**src/rtl/spi_slave_if_if.sv**
```systemverilog
// Bundle of the SPI pins and the RAM-side word/byte handshake used by spi_slave_if.
interface spi_slave_if_if #(
  parameter int RX_W = 10,
  parameter int TX_W = 8
);
  logic            MOSI;
  logic            SS_n;
  logic            MISO;
  logic [RX_W-1:0] rx_data;
  logic            rx_valid;
  logic [TX_W-1:0] tx_data;
  logic            tx_valid;

  // The SPI slave block itself
  modport slave (
    input  MOSI, SS_n, tx_data, tx_valid,
    output MISO, rx_data, rx_valid
  );

  // Whatever drives the slave: SPI master plus the RAM's read port
  modport master (
    output MOSI, SS_n, tx_data, tx_valid,
    input  MISO, rx_data, rx_valid
  );
endinterface

```
**src/rtl/spi_slave_if.sv**
```systemverilog
// SPI slave front end for the single-port RAM: deserialises MOSI frames into
// RX_W-bit words and serialises the RAM's TX_W-bit read data onto MISO.
// Everything runs on the system clock; SCK is not used as a clock.
module spi_slave_if #(
  parameter int RX_W = 10,
  parameter int TX_W = 8
) (
  input  logic           clk,
  input  logic           rst,
  spi_slave_if_if.slave  bus
);

  localparam int CW = $clog2(RX_W + 2);
  localparam int TW = $clog2(TX_W + 2);

  // Bit counter: 0..RX_W-1 while receiving, RX_W means "word complete, deliver",
  // RX_W+1 means "word delivered, holding until SS_n rises".
  localparam logic [CW-1:0] RX_LAST = CW'(RX_W);
  localparam logic [CW-1:0] RX_DONE = CW'(RX_W + 1);
  localparam logic [CW-1:0] CNT_ONE = CW'(1);

  // Shift-out counter: loaded with TX_W+1; values above 1 drive one bit each,
  // 1 is the trailing cycle that returns MISO to 0 and retires the read address.
  localparam logic [TW-1:0] TX_LOAD = TW'(TX_W + 1);
  localparam logic [TW-1:0] TX_ONE  = TW'(1);
  localparam logic [TW-1:0] TX_ZERO = '0;

  typedef enum logic [2:0] {
    IDLE,
    CHK_CMD,
    WRITE,
    READ_ADD,
    READ_DATA
  } state_t;

  state_t          state_q, state_d;
  logic [CW-1:0]   bit_cnt_q, bit_cnt_d;
  logic [RX_W-1:0] rx_sh_q, rx_sh_d;
  logic [RX_W-1:0] rx_data_q, rx_data_d;
  logic            rx_valid_q, rx_valid_d;
  logic            rd_seen_q, rd_seen_d;
  logic [TX_W-1:0] tx_sh_q, tx_sh_d;
  logic [TW-1:0]   tx_cnt_q, tx_cnt_d;
  logic            tx_done_q, tx_done_d;
  logic            miso_q, miso_d;

  // State register
  always_ff @(posedge clk) begin
    if (rst) begin
      state_q <= IDLE;
    end else begin
      state_q <= state_d;
    end
  end

  // Next-state: frame start on SS_n low, frame type from the command bit, abort on SS_n high
  always_comb begin
    state_d = state_q;
    case (state_q)
      IDLE: begin
        if (!bus.SS_n) state_d = CHK_CMD;
      end
      CHK_CMD: begin
        if (bus.SS_n)       state_d = IDLE;
        else if (!bus.MOSI) state_d = WRITE;
        else if (rd_seen_q) state_d = READ_DATA;
        else                state_d = READ_ADD;
      end
      WRITE, READ_ADD, READ_DATA: begin
        if (bus.SS_n) state_d = IDLE;
      end
      default: state_d = IDLE;
    endcase
  end

  // Output/datapath next values: receive shifter, word delivery, read-byte shift-out
  always_comb begin
    bit_cnt_d  = bit_cnt_q;
    rx_sh_d    = rx_sh_q;
    rx_data_d  = rx_data_q;
    rx_valid_d = 1'b0;
    rd_seen_d  = rd_seen_q;
    tx_sh_d    = tx_sh_q;
    tx_cnt_d   = tx_cnt_q;
    tx_done_d  = tx_done_q;
    miso_d     = 1'b0;
    case (state_q)
      WRITE, READ_ADD, READ_DATA: begin
        if (bit_cnt_q < RX_LAST) begin
          rx_sh_d   = {rx_sh_q[RX_W-2:0], bus.MOSI};
          bit_cnt_d = bit_cnt_q + CNT_ONE;
        end else if (bit_cnt_q == RX_LAST) begin
          // A completed word is delivered even if SS_n rises on this same edge
          rx_data_d  = rx_sh_q;
          rx_valid_d = 1'b1;
          bit_cnt_d  = RX_DONE;
          if (state_q == READ_ADD) rd_seen_d = 1'b1;
        end else if (state_q == READ_DATA && !bus.SS_n) begin
          // tx_valid is only honoured once the dummy word is in, and once per frame
          if (tx_cnt_q == TX_ZERO) begin
            if (!tx_done_q && bus.tx_valid) begin
              tx_sh_d  = bus.tx_data;
              tx_cnt_d = TX_LOAD;
            end
          end else if (tx_cnt_q == TX_ONE) begin
            rd_seen_d = 1'b0;
            tx_cnt_d  = TX_ZERO;
            tx_done_d = 1'b1;
          end else begin
            miso_d   = tx_sh_q[TX_W-1];
            tx_sh_d  = {tx_sh_q[TX_W-2:0], 1'b0};
            tx_cnt_d = tx_cnt_q - TX_ONE;
          end
        end
        if (bus.SS_n) begin
          bit_cnt_d = '0;
          tx_cnt_d  = TX_ZERO;
          tx_done_d = 1'b0;
          miso_d    = 1'b0;
        end
      end
      default: begin
        bit_cnt_d = '0;
        tx_cnt_d  = TX_ZERO;
        tx_done_d = 1'b0;
      end
    endcase
  end

  // Datapath registers; reset clears every output and discards any partial frame
  always_ff @(posedge clk) begin
    if (rst) begin
      bit_cnt_q  <= '0;
      rx_sh_q    <= '0;
      rx_data_q  <= '0;
      rx_valid_q <= 1'b0;
      rd_seen_q  <= 1'b0;
      tx_sh_q    <= '0;
      tx_cnt_q   <= TX_ZERO;
      tx_done_q  <= 1'b0;
      miso_q     <= 1'b0;
    end else begin
      bit_cnt_q  <= bit_cnt_d;
      rx_sh_q    <= rx_sh_d;
      rx_data_q  <= rx_data_d;
      rx_valid_q <= rx_valid_d;
      rd_seen_q  <= rd_seen_d;
      tx_sh_q    <= tx_sh_d;
      tx_cnt_q   <= tx_cnt_d;
      tx_done_q  <= tx_done_d;
      miso_q     <= miso_d;
    end
  end

  assign bus.MISO     = miso_q;
  assign bus.rx_data  = rx_data_q;
  assign bus.rx_valid = rx_valid_q;

endmodule

```
**src/flat_wrapper.sv**
```systemverilog
// flat-port wrapper written by rule: the top's interface ports become plain ports
module spi_slave_if_flat 
#(
  parameter int RX_W = 10,
  parameter int TX_W = 8
)
  (clk, rst, bus_MOSI, bus_SS_n, bus_tx_data, bus_tx_valid, bus_MISO, bus_rx_data, bus_rx_valid);
  spi_slave_if_if #(.RX_W(RX_W), .TX_W(TX_W)) bus_i ();
  input  logic clk;
  input  logic rst;
  input wire logic [$bits(bus_i.MOSI)-1:0] bus_MOSI;
  input wire logic [$bits(bus_i.SS_n)-1:0] bus_SS_n;
  input wire logic [$bits(bus_i.tx_data)-1:0] bus_tx_data;
  input wire logic [$bits(bus_i.tx_valid)-1:0] bus_tx_valid;
  output wire logic [$bits(bus_i.MISO)-1:0] bus_MISO;
  output wire logic [$bits(bus_i.rx_data)-1:0] bus_rx_data;
  output wire logic [$bits(bus_i.rx_valid)-1:0] bus_rx_valid;
  assign bus_i.MOSI = bus_MOSI;
  assign bus_i.SS_n = bus_SS_n;
  assign bus_i.tx_data = bus_tx_data;
  assign bus_i.tx_valid = bus_tx_valid;
  assign bus_MISO = bus_i.MISO;
  assign bus_rx_data = bus_i.rx_data;
  assign bus_rx_valid = bus_i.rx_valid;
  spi_slave_if #(.RX_W(RX_W), .TX_W(TX_W)) u_core (.clk(clk), .rst(rst), .bus(bus_i));
endmodule
```
**config.mk**
```make
export PLATFORM = asap7
export DESIGN_NAME = spi_slave_if_flat
export DESIGN_NICKNAME = d
export VERILOG_FILES = /design/src/rtl/spi_slave_if_if.sv /design/src/rtl/spi_slave_if.sv /design/src/flat_wrapper.sv
export SDC_FILE = /design/constraint.sdc
export NUM_CORES = 1
export LEC_CHECK = 0
export BUFFER_PORTS_ARGS = -buffer_cell BUFx2_ASAP7_75t_R
export CAP_MARGIN = 20
export CORE_MARGIN = 1.2
export CORE_UTILIZATION = 40
export CORNER = TC
export CTS_BUF_LIST = BUFx8_ASAP7_75t_R
export DETAILED_ROUTE_END_ITERATION = 7
export HOLD_SLACK_MARGIN = 5.0
export SLEW_MARGIN = 40
export SYNTH_ARGS = -nofsm -noshare
export SYNTH_HDL_FRONTEND = slang
export SYNTH_SLANG_ARGS = --single-unit
```
**constraint.sdc**
```tcl
# times in ps, capacitances in fF
create_clock -name clk -period 375 [get_ports clk]
set_input_delay 18.75 -clock clk [delete_from_list [all_inputs] [get_ports clk]]
set_output_delay 18.75 -clock clk [all_outputs]
set_load 5 [all_outputs]
```
Word level (Yosys, flattened, before mapping)
Cells that the tools add are included.
{"block": "classes", "n_addsub": 2, "order_cmp": 1, "n_eq_ne": 12, "n_mux": 20, "n_bitwise": 5, "n_reduce_logical": 20}
{"op": "8-bit 2-to-1 mux", "n": 3}
{"op": "4-bit 2-to-1 mux", "n": 5}
{"op": "3-bit 2-to-1 mux", "n": 5}
{"op": "6-bit AND reduction", "n": 2}
{"op": "3-bit one-hot mux with 3 select lines", "n": 1}
{"op": "3-bit OR reduction", "n": 3}
{"op": "2-bit != test, second input constant", "n": 4}
{"op": "8-bit OR reduction", "n": 1}
{"op": "3-bit by 2-bit == test with 1-bit output, second input constant", "n": 2}
{"op": "1-bit 2-to-1 mux", "n": 6}
{"op": "2-bit nonzero test", "n": 3}
{"op": "1-bit inverter", "n": 5}
{"op": "5-bit AND reduction", "n": 1}
{"op": "4-bit by 1-bit adder with 4-bit output, second input constant", "n": 1}
{"op": "4-bit by 1-bit == test with 1-bit output, second input constant", "n": 1}
{"op": "4-bit == test, second input constant", "n": 1}
{"op": "4-bit logical NOT", "n": 1}
{"op": "4-bit < comparator, second input constant", "n": 1}
{"op": "2-bit by 1-bit != test with 1-bit output, second input constant", "n": 2}
{"op": "2-bit AND reduction", "n": 2}
{"op": "4-bit AND reduction", "n": 1}
{"op": "4-bit by 1-bit subtractor with 4-bit output, second input constant", "n": 1}
{"op": "3-bit by 1-bit == test with 1-bit output, second input constant", "n": 1}
{"op": "3-bit == test, second input constant", "n": 1}
{"op": "other kinds (4)", "n": 6}
{"block": "totals", "ff_bits": 43, "inputBits": 13, "out_inout_bits": 12}

Logic depth before layout (Yosys ltp)
Gate-level depths: netlist of run 1.
{"block": "depth", "word_depth": 5, "depth_mapped": 8, "ltp_nobuf": 5}

Worst setup path before layout of run 1
No wires, ideal clock.
{"block": "synth_timing", "path_type": "flip-flop to flip-flop", "start": "reg u_core.tx_cnt_q[0]", "end": "reg u_core.tx_sh_q[5]", "setup_time_ps": 20.1, "t_arrival_ps": 261.4, "required_ps": 354.9, "setup_slack_ps": 93.5, "path_stages_with_launch": 9, "n_path_buf": 3, "period_less_slack_ps": 281.5, "cell_sequence": "DFFHQNx1 AND4x2 BUFx6f AND2x4 OR5x1 BUFx6f BUFx12f NAND2x1 OA211x2"}
{"block": "synth_via", "elab_chain_cells": 3}
{"element": "start: declaration", "line": "spi_slave_if.sv:43", "source": "logic [TW-1:0] tx_cnt_q, tx_cnt_d;"}
{"element": "start signal: assignment", "line": "spi_slave_if.sv:149", "source": "tx_cnt_q <= tx_cnt_d;"}
{"element": "4-bit by 1-bit == test with 1-bit output / 4-bit logical NOT (equally long branches)", "line": "spi_slave_if.sv:105, spi_slave_if.sv:100"}
{"element": "2-bit by 1-bit != test with 1-bit output (no source line) / 2-bit != test (equally long branches)"}
{"element": "6-bit AND reduction (no source line)"}
{"element": "end signal: assignment", "line": "spi_slave_if.sv:148", "source": "tx_sh_q <= tx_sh_d;"}
{"element": "end: declaration", "line": "spi_slave_if.sv:42", "source": "logic [TX_W-1:0] tx_sh_q, tx_sh_d;"}
Parallel ways exist; a longest one is shown, timed or not.
A chain may end at the register's enable or synchronous reset.

Worst setup path in the final report of run 1
{"block": "layout_timing", "start": "reg u_core.state_q[0]", "end": "reg u_core.tx_sh_q[6]"}
{"block": "layout_via", "elab_chain_cells": 3}
{"element": "start: declaration", "line": "spi_slave_if.sv:36", "source": "state_t state_q, state_d;"}
{"element": "start signal: assignment", "line": "spi_slave_if.sv:52", "source": "state_q <= state_d;"}
{"element": "3-bit by 2-bit == test with 1-bit output / 3-bit == test (equally long branches)", "line": "spi_slave_if.sv:87, spi_slave_if.sv:98"}
{"element": "3-bit OR reduction / 1-bit logical AND (equally long branches)", "line": "spi_slave_if.sv:87, spi_slave_if.sv:98"}
{"element": "6-bit AND reduction (no source line) (*)"}
Mark *: on every way between the ends. The rest lies on a longest branch, timed or not.

==> out/metrics.yaml, run 1 <==
r2r_cells: 5
seq_area_um2: 12.54
synth_nets: 247
ys_types: 24
yosysSeqAreaShare: 0.4253
die_w_um: 10.98
tns_ps: 0
synth_commonest_cells: "DFFHQNx1, INVx1, NAND2x1"
fmax_ghz: 3.465
status: "finished, final reports clean"
initial_core_util: 0.4128
drt_iter0_drc: 66
yosysMostFrequentCell: "DFFHQNx1"
coreArea_um2: 71.41
post-place-ws_ps: 82.78
cp-startpoint: "u_core.state_q[0]$_SDFFE_PP0P_"
cts_root_buffer: "BUFx8"
gp_congestion: 0.5023
vias_per_cell: 6.179
synth_top_cell_by_area: "DFFHQNx1"
syn_inst: 234
crit_cells: 5
num_vias: 1965
area_delta_synth_final_pct: 12.71
critical_path_arrival_ps: 325
ys.flop_type: "DFFHQNx1"
finalWorstSetupSlack_ps: 86.38
nFillCells: 379
drv_cap: 0
drc: 0
finalCriticalPeriod_ps: 288.6
r2r_start: "u_core.state_q[0]$_SDFFE_PP0P_"
setup_viol: 0
reg2reg_slack_ps: 86
yosysTopAreaCellShare: 0.4253
die_h_um: 10.98
syn_area_um2: 29.48
crit_path_end_kind: "flop"
relSlewSlack: 0.4813
ant_nets: 0
gr-total-overflow: 0
cts_tree: "built"
async_flop_share: 0
slowest_stage: "OR5x1"
cp_num_buf_inv: 1
worstPathMaxFanout: 15
critical_path_class: "reg2reg"
cts_sinks: 43
insertion_delay_ps: 49
cp-start-kind: "flop"
rsz0062_at_grt: "false"
post-route-period-util: 0.7696
final_net_count: 268
cp_cell_sequence: "INVx1, OR3x1, OR5x1, NAND2x1, OA211x2"
p_per_area_nw_per_um2: 7527
hold_ws_ps: 6.897
port_buffers: 24
worst_pin_slew_ps: 166.0
r2r_end: "u_core.tx_sh_q[6]$_SDFFE_PP0P_"
multi_input_area_um2: 13.82
p_leak_nw: 31.12
rows: 31
pin_count: 25
synth_warnings: 1
clock_path_buffers: 2
cts_resized: 0
wl_per_cell_um: 1.440
gr-usage-all-layers: 0.04868
skew_ps: 2.611
min_from: "bus_tx_data[0]"
diodes: 0
slowest_delay_ps: 88
cts-buffers-inserted: 5
avgSynthCellArea_um2: 0.1260
clkTransAtPathRegs_ps: 17
yosys-top-cells-area: "DFFHQNx1, OA211x2, NAND2x1, INVx1, AO21x1"
drtPass1Iterations: 3
yosys_register_bits: 43
vdd.ir_drop.worst_v: 0.001756
critPathTopFamily: "simple AND/OR/NAND/NOR gates"
grt_pass1_wl_um: 786
critPathRequiredTime_ps: 412
hpwl_um: 319.9
hold_path_class: "in2reg"
drv_slew: 0
drive_above_1_share: 0.3203
final_hold_viol_count: 0
die_area_um2: 120.6
endpoint: "u_core.tx_sh_q[6]$_SDFFE_PP0P_"
wl_um: 458
h-tree-depth: 2
grt_start_max_net_pins: 30
first_global_vias: 1776
[worst min path at each step]
stage | endpoint | slack, ps | depth (start not counted)
5_1_grt | u_core.tx_sh_q[0]$_SDFFE_PP0P_ | 6 | 3
3_3_place_gp | u_core.bus.rx_valid$_SDFF_PP0_ | 44 | 2
3_5_place_dp | u_core.bus.rx_valid$_SDFF_PP0_ | 45 | 2
6_report | u_core.tx_sh_q[0]$_SDFFE_PP0P_ | 7 | 3
4_1_cts | u_core.tx_sh_q[0]$_SDFFE_PP0P_ | 6 | 3
2_1_floorplan | u_core.state_q[2]$_SDFFE_PP0P_ | 37 | 2
[sequential cells by signal (all words and copies together) (netlist names)]
signal               flops
u_core.rx_sh_q          10
u_core.state_q           3
u_core.bit_cnt_q         4
u_core.tx_done_q         1
u_core.bus.rx_data      10
u_core.rd_seen_q         1
u_core.bus.MISO          1
u_core.tx_sh_q           8
u_core.tx_cnt_q          4
u_core.bus.rx_valid      1
[cells in the final DEF (no fill, tap or decap), types with 2 or more instances in the layout]
| cell | Yosys | routed |
|---|---|---|
| AO21x1 | 11 | 11 |
| OR5x1 | 2 | 2 |
| BUFx8 | 0 | 5 |
| OAI21x1 | 4 | 4 |
| OA211x2 | 28 | 28 |
| INVx1 | 40 | 40 |
| NOR2x1 | 10 | 10 |
| AND5x1 | 3 | 3 |
| AND3x1 | 6 | 6 |
| BUFx6f | 2 | 2 |
| AND4x1 | 8 | 8 |
| OA21x2 | 4 | 4 |
| AND2x2 | 9 | 9 |
| AOI21x1 | 6 | 6 |
| DFFHQNx1 | 43 | 43 |
| NAND2x1 | 34 | 34 |
| OR3x1 | 5 | 5 |
| XNOR2x2 | 3 | 3 |
| BUFx2 | 10 | 25 |
[what timing repair did]
item	in CTS	in global routing
hold endpoints to repair	1	0
setup endpoints to repair	0	0
setup buffers	0	0
hold buffers	1	0
[area by class of cell]
| class | instances | share of cell area |
|---|---|---|
| multi-input combinational | 137 | 0.4160 |
| timing repair buffer | 28 | 0.06626 |
| tap | 62 | 0.05441 |
| sequential | 43 | 0.3774 |
| inverter | 40 | 0.05265 |
| clock inverter | 3 | 0.007021 |
| clock buffer | 5 | 0.02633 |
[tightest hold or removal path: cells and delay by family]
kind                   cells  cell delay, ps
buffers and inverters      1              15
and+or+nand+nor            1              18
AOI/OAI and AO/OA          1              17
[metal layers]
layer / global-route usage / vias to the layer above / wire length (µm)
M7: 0 / - / 0
M6: 0 / 0 / 0
M5: 0.01566 / 0 / 13
M4: 0.01972 / 16 / 36
M3: 0.09059 / 96 / 203
M2: 0.1123 / 1035 / 205
M1: - / 818 / -
[stage by stage]
stage                 util  total power [mW]  area (µm²)  cells
floorplan                -            0.1544       29.48    234
global placement    0.4447            0.1571       31.76    307
detailed placement  0.4447            0.1570       31.76    307
CTS                 0.4612            0.2521       32.94    316
global route        0.4653            0.2565       33.23    318
finish              0.4653            0.2501       33.23    318
[kinds of logic (layout without fill, tap and decap cells)]
logic type | count (synthesis) | count (layout) | synth area share
xor+xnor | 3 | 3 | 0.01632
flops | 43 | 43 | 0.4253
simple gates | 80 | 80 | 0.2517
compound gates | 54 | 54 | 0.2008
buf+inv | 54 | 76 | 0.1058
[power by group]
part | internal (mW) | leakage (nW) | total, mW | switching [mW]
sequential | 0.138 | 9.43 | 0.140 | 0.00160
combinational | 0.00615 | 20.2 | 0.0124 | 0.00627
clock | 0.0490 | 1.45 | 0.0977 | 0.0488
total | 0.193 | 31.1 | 0.250 | 0.0566
Note: power is estimated with default switching activity, not from simulation.
==> inputs of run 2 (changes only) <==
- ABC_AREA: not set -> 1
- clock period: 375 -> 250 ps (I/O delays scaled with it)
==> run 2 against run 1 <==
Net effect:
- non-clock buffer count grew 24
- hold slack improved by 0.99 ps
- largest power group unchanged
- clock power is 47% higher
- synthesized area is 14% higher
- critical path type unchanged
- sequential share of layout area decreased by 6.7 points
- critical endpoint is now u_core.rx_sh_q[6]$_SDFFE_PP0P_
==> out/metrics.yaml, run 2 <==
relSlewSlack: 0.7043  # +0.2231
yosys-top-cells-area: "DFFHQNx1, OAI21x1, AOI21x1, NAND2x1, INVx1"
hpwl_um: 391.9  # +23%
critPathRequiredTime_ps: 287  # -124 ps
synth_warnings: 1  # unchanged
post-route-period-util: 0.9585  # +0.1888
synth_nets: 276  # +12%
gp_congestion: 0.5077  # +1.1%
reg2reg_slack_ps: 10  # -76 ps
insertion_delay_ps: 48  # about the same
cp_cell_sequence: "NAND2x2, NOR2x1, AO21x2, NAND2x1, BUFx10, OAI21x1, AOI21x1"
m4WireLength_um: 26  # -28%
p_sw_mw: 0.09300  # +64%
skew_ps: 2.318  # -0.2931 ps
rsz0062_at_grt: "false"
slowest_stage: "DFFHQNx1"
first_global_vias: 1912  # +7.7%
coreArea_um2: 81.31  # +14%
async_flop_share: 0  # unchanged
pin_count: 25  # unchanged
yosysSeqAreaShare: 0.3715  # -0.05383
yosys.area_share.simple: 0.2428  # -0.008966
vdd.ir_drop.worst_v: 0.003189  # +82%
hold_ws_ps: 7.888  # +0.9915 ps
vias_per_cell: 5.524  # -11%
critical_path_class: "reg2reg"
finalCriticalPeriod_ps: 239.6  # -49.00 ps
ys_types: 27  # +13%
wl_per_cell_um: 1.300  # -9.7%
swShare: 0.2414  # +0.01493
port_buffers: 24  # unchanged
grt_start_max_net_pins: 21  # -30%
critical_path_arrival_ps: 277  # -48 ps
syn_area_um2: 33.75  # +14%
syn_inst: 263  # +12%
ys.flop_type: "DFFHQNx1"
status: "finished, final reports clean"
cp_num_buf_inv: 1  # unchanged
synth_commonest_cells: "INVx1, DFFHQNx1, OAI21x1"
comb_power_share: 0.082  # +0.032
synth_top_cell_by_area: "DFFHQNx1"
drc: 0  # unchanged
slowest_delay_ps: 67  # -22 ps
wl_um: 494  # +7.9%
wl_m2_um: 217  # +5.9%
die_area_um2: 134.2  # +11%
die_h_um: 11.59  # +5.5%
tns_ps: 0  # unchanged
wl_m3_um: 230  # +13%
power_frac_seq: 0.544  # -0.016
h-tree-depth: 2  # unchanged
r2r_cells: 7  # +2
whs_path_depth: 3  # unchanged
worst_pin_slew_ps: 94.61  # -71.39 ps
final_net_count: 326  # +22%
diodes: 0  # unchanged
yosysMostFrequentCell: "INVx1"
fmax_ghz: 4.173  # +20%
final_cell_mix: "INVx1, DFFHQNx1, OAI21x1"
clkTransAtPathRegs_ps: 17  # about the same
p_leak_nw: 37.16  # +19%
final_area_um2: 40.39  # +22%
synthAdderAreaFrac: 0  # unchanged
cp-start-kind: "flop"
p_per_area_nw_per_um2: 9540  # +27%
drv_slew: 0  # unchanged
drv_cap: 0  # unchanged
hold_path_class: "in2reg"
clkPwrFrac: 0.374  # -0.017
p_int_mw: 0.2923  # +51%
num_vias: 2099  # +6.8%
rows: 33  # +6.5%
drtPass1Iterations: 2  # -1
area_delta_synth_final_pct: 19.65
yosys_register_bits: 43  # unchanged
grt_pass1_wl_um: 836  # +6.4%
drive_above_1_share: 0.2707  # -0.04961
final_hold_viol_count: 0  # unchanged
clock_path_buffers: 2  # unchanged
place_area_um2: 38.62  # +22%
ant_nets: 0  # unchanged
yosysTopAreaCellShare: 0.3715  # -0.05383
setup_viol: 0  # unchanged
synth_compound_area_frac: 0.2886  # +0.08776
drt_iter0_drc: 27  # -59%
initial_core_util: 0.4151  # +0.002276
critPathTopFamily: "compound AO/OA/AOI/OAI gates"
crit_cells: 7  # +2
crit_path_end_kind: "flop"
avgSynthCellArea_um2: 0.1283  # +1.9%
cts-buffers-inserted: 5  # unchanged
gr-usage-all-layers: 0.04767  # -0.001016
cts_tree: "built"
synth_comb_area_leader: "compound AO/OA/AOI/OAI gates"
worstPathMaxFanout: 20  # +5
gr-total-overflow: 0  # unchanged
cts_sinks: 43  # unchanged
final_common_cell: "INVx1"
synth_xor_area_frac: 0.004752  # -0.01157
die_w_um: 11.59  # +5.5%
cts_root_buffer: "BUFx8"
[run 2: path summary, 6_finish.rpt]
| check | end | from |
|---|---|---|
| min | u_core.state_q[2]$_SDFFE_PP0P_ | rst |
| max | u_core.rx_sh_q[6]$_SDFFE_PP0P_ | u_core.state_q[1]$_SDFFE_PP0P_ |
| min reg2reg | u_core.rx_sh_q[2]$_SDFFE_PP0P_ | u_core.rx_sh_q[2]$_SDFFE_PP0P_ |
| max reg2reg | u_core.rx_sh_q[6]$_SDFFE_PP0P_ | u_core.state_q[1]$_SDFFE_PP0P_ |
[run 2: cells by family (layout without fill, tap and decap cells)]
family | count (synthesis) | count (layout)
AO/OA/AOI/OAI | 84 | 84
flip-flops | 43 | 43
XOR/XNOR | 1 | 1
AND/OR/NAND/NOR | 75 | 75
buffers and inverters | 60 | 111
[run 2: tightest hold or removal path, delay by kind of cell]
| family | cells | cell delay (ps) |
|---|---|---|
| buf+inv | 2 | 43 |
| compound gates | 1 | 12 |
[run 2: cell type report]
type	count	area, µm²
Clock buffer	5	0.8748
Clock inverter	3	0.1895
Fill cell	440	40.93
Inverter	51	2.289
Multi-Input combinational cell	160	18.11
Sequential cell	43	12.54
Tap cell	66	1.925
Timing Repair Buffer	52	4.461
[run 2: what timing repair did]
item,CTS,global route
endpoints found under the hold margin,3,0
hold buffers,2,0
setup endpoints to repair,0,17
gates resized for setup,0,1
setup buffers,0,5
[run 2: routing by layer]
metal / vias up / track usage / share of wire
M3: 54 / 0.08832 / 0.47
M2: 1090 / 0.1105 / 0.44
M6: 0 / 0 / 0
M5: 0 / 0.01801 / 0.040
M1: 936 / - / -
M4: 19 / 0.01686 / 0.053
M7: - / 0 / 0
[run 2: power by group through the flow]
stage          Sequential [mW]  Clock [mW]  Combinational, mW
5_1_grt                  0.209       0.153             0.0332
2_1_floorplan            0.217           0             0.0234
3_3_place_gp             0.217           0             0.0305
3_5_place_dp             0.217           0             0.0306
6_report                 0.210       0.144             0.0315
4_1_cts                  0.210       0.146             0.0311
[run 2: through the flow]
stage	setup slack (ps)	utilization	instances	power (mW)
floorplan	-12.19	-	263	0.2402
global placement	3.183	0.4750	365	0.2474
detailed placement	-0.2970	0.4750	365	0.2476
CTS	2.919	0.4899	375	0.3870
global route	0.04793	0.4967	380	0.3955
finish	10.39	0.4967	380	0.3853
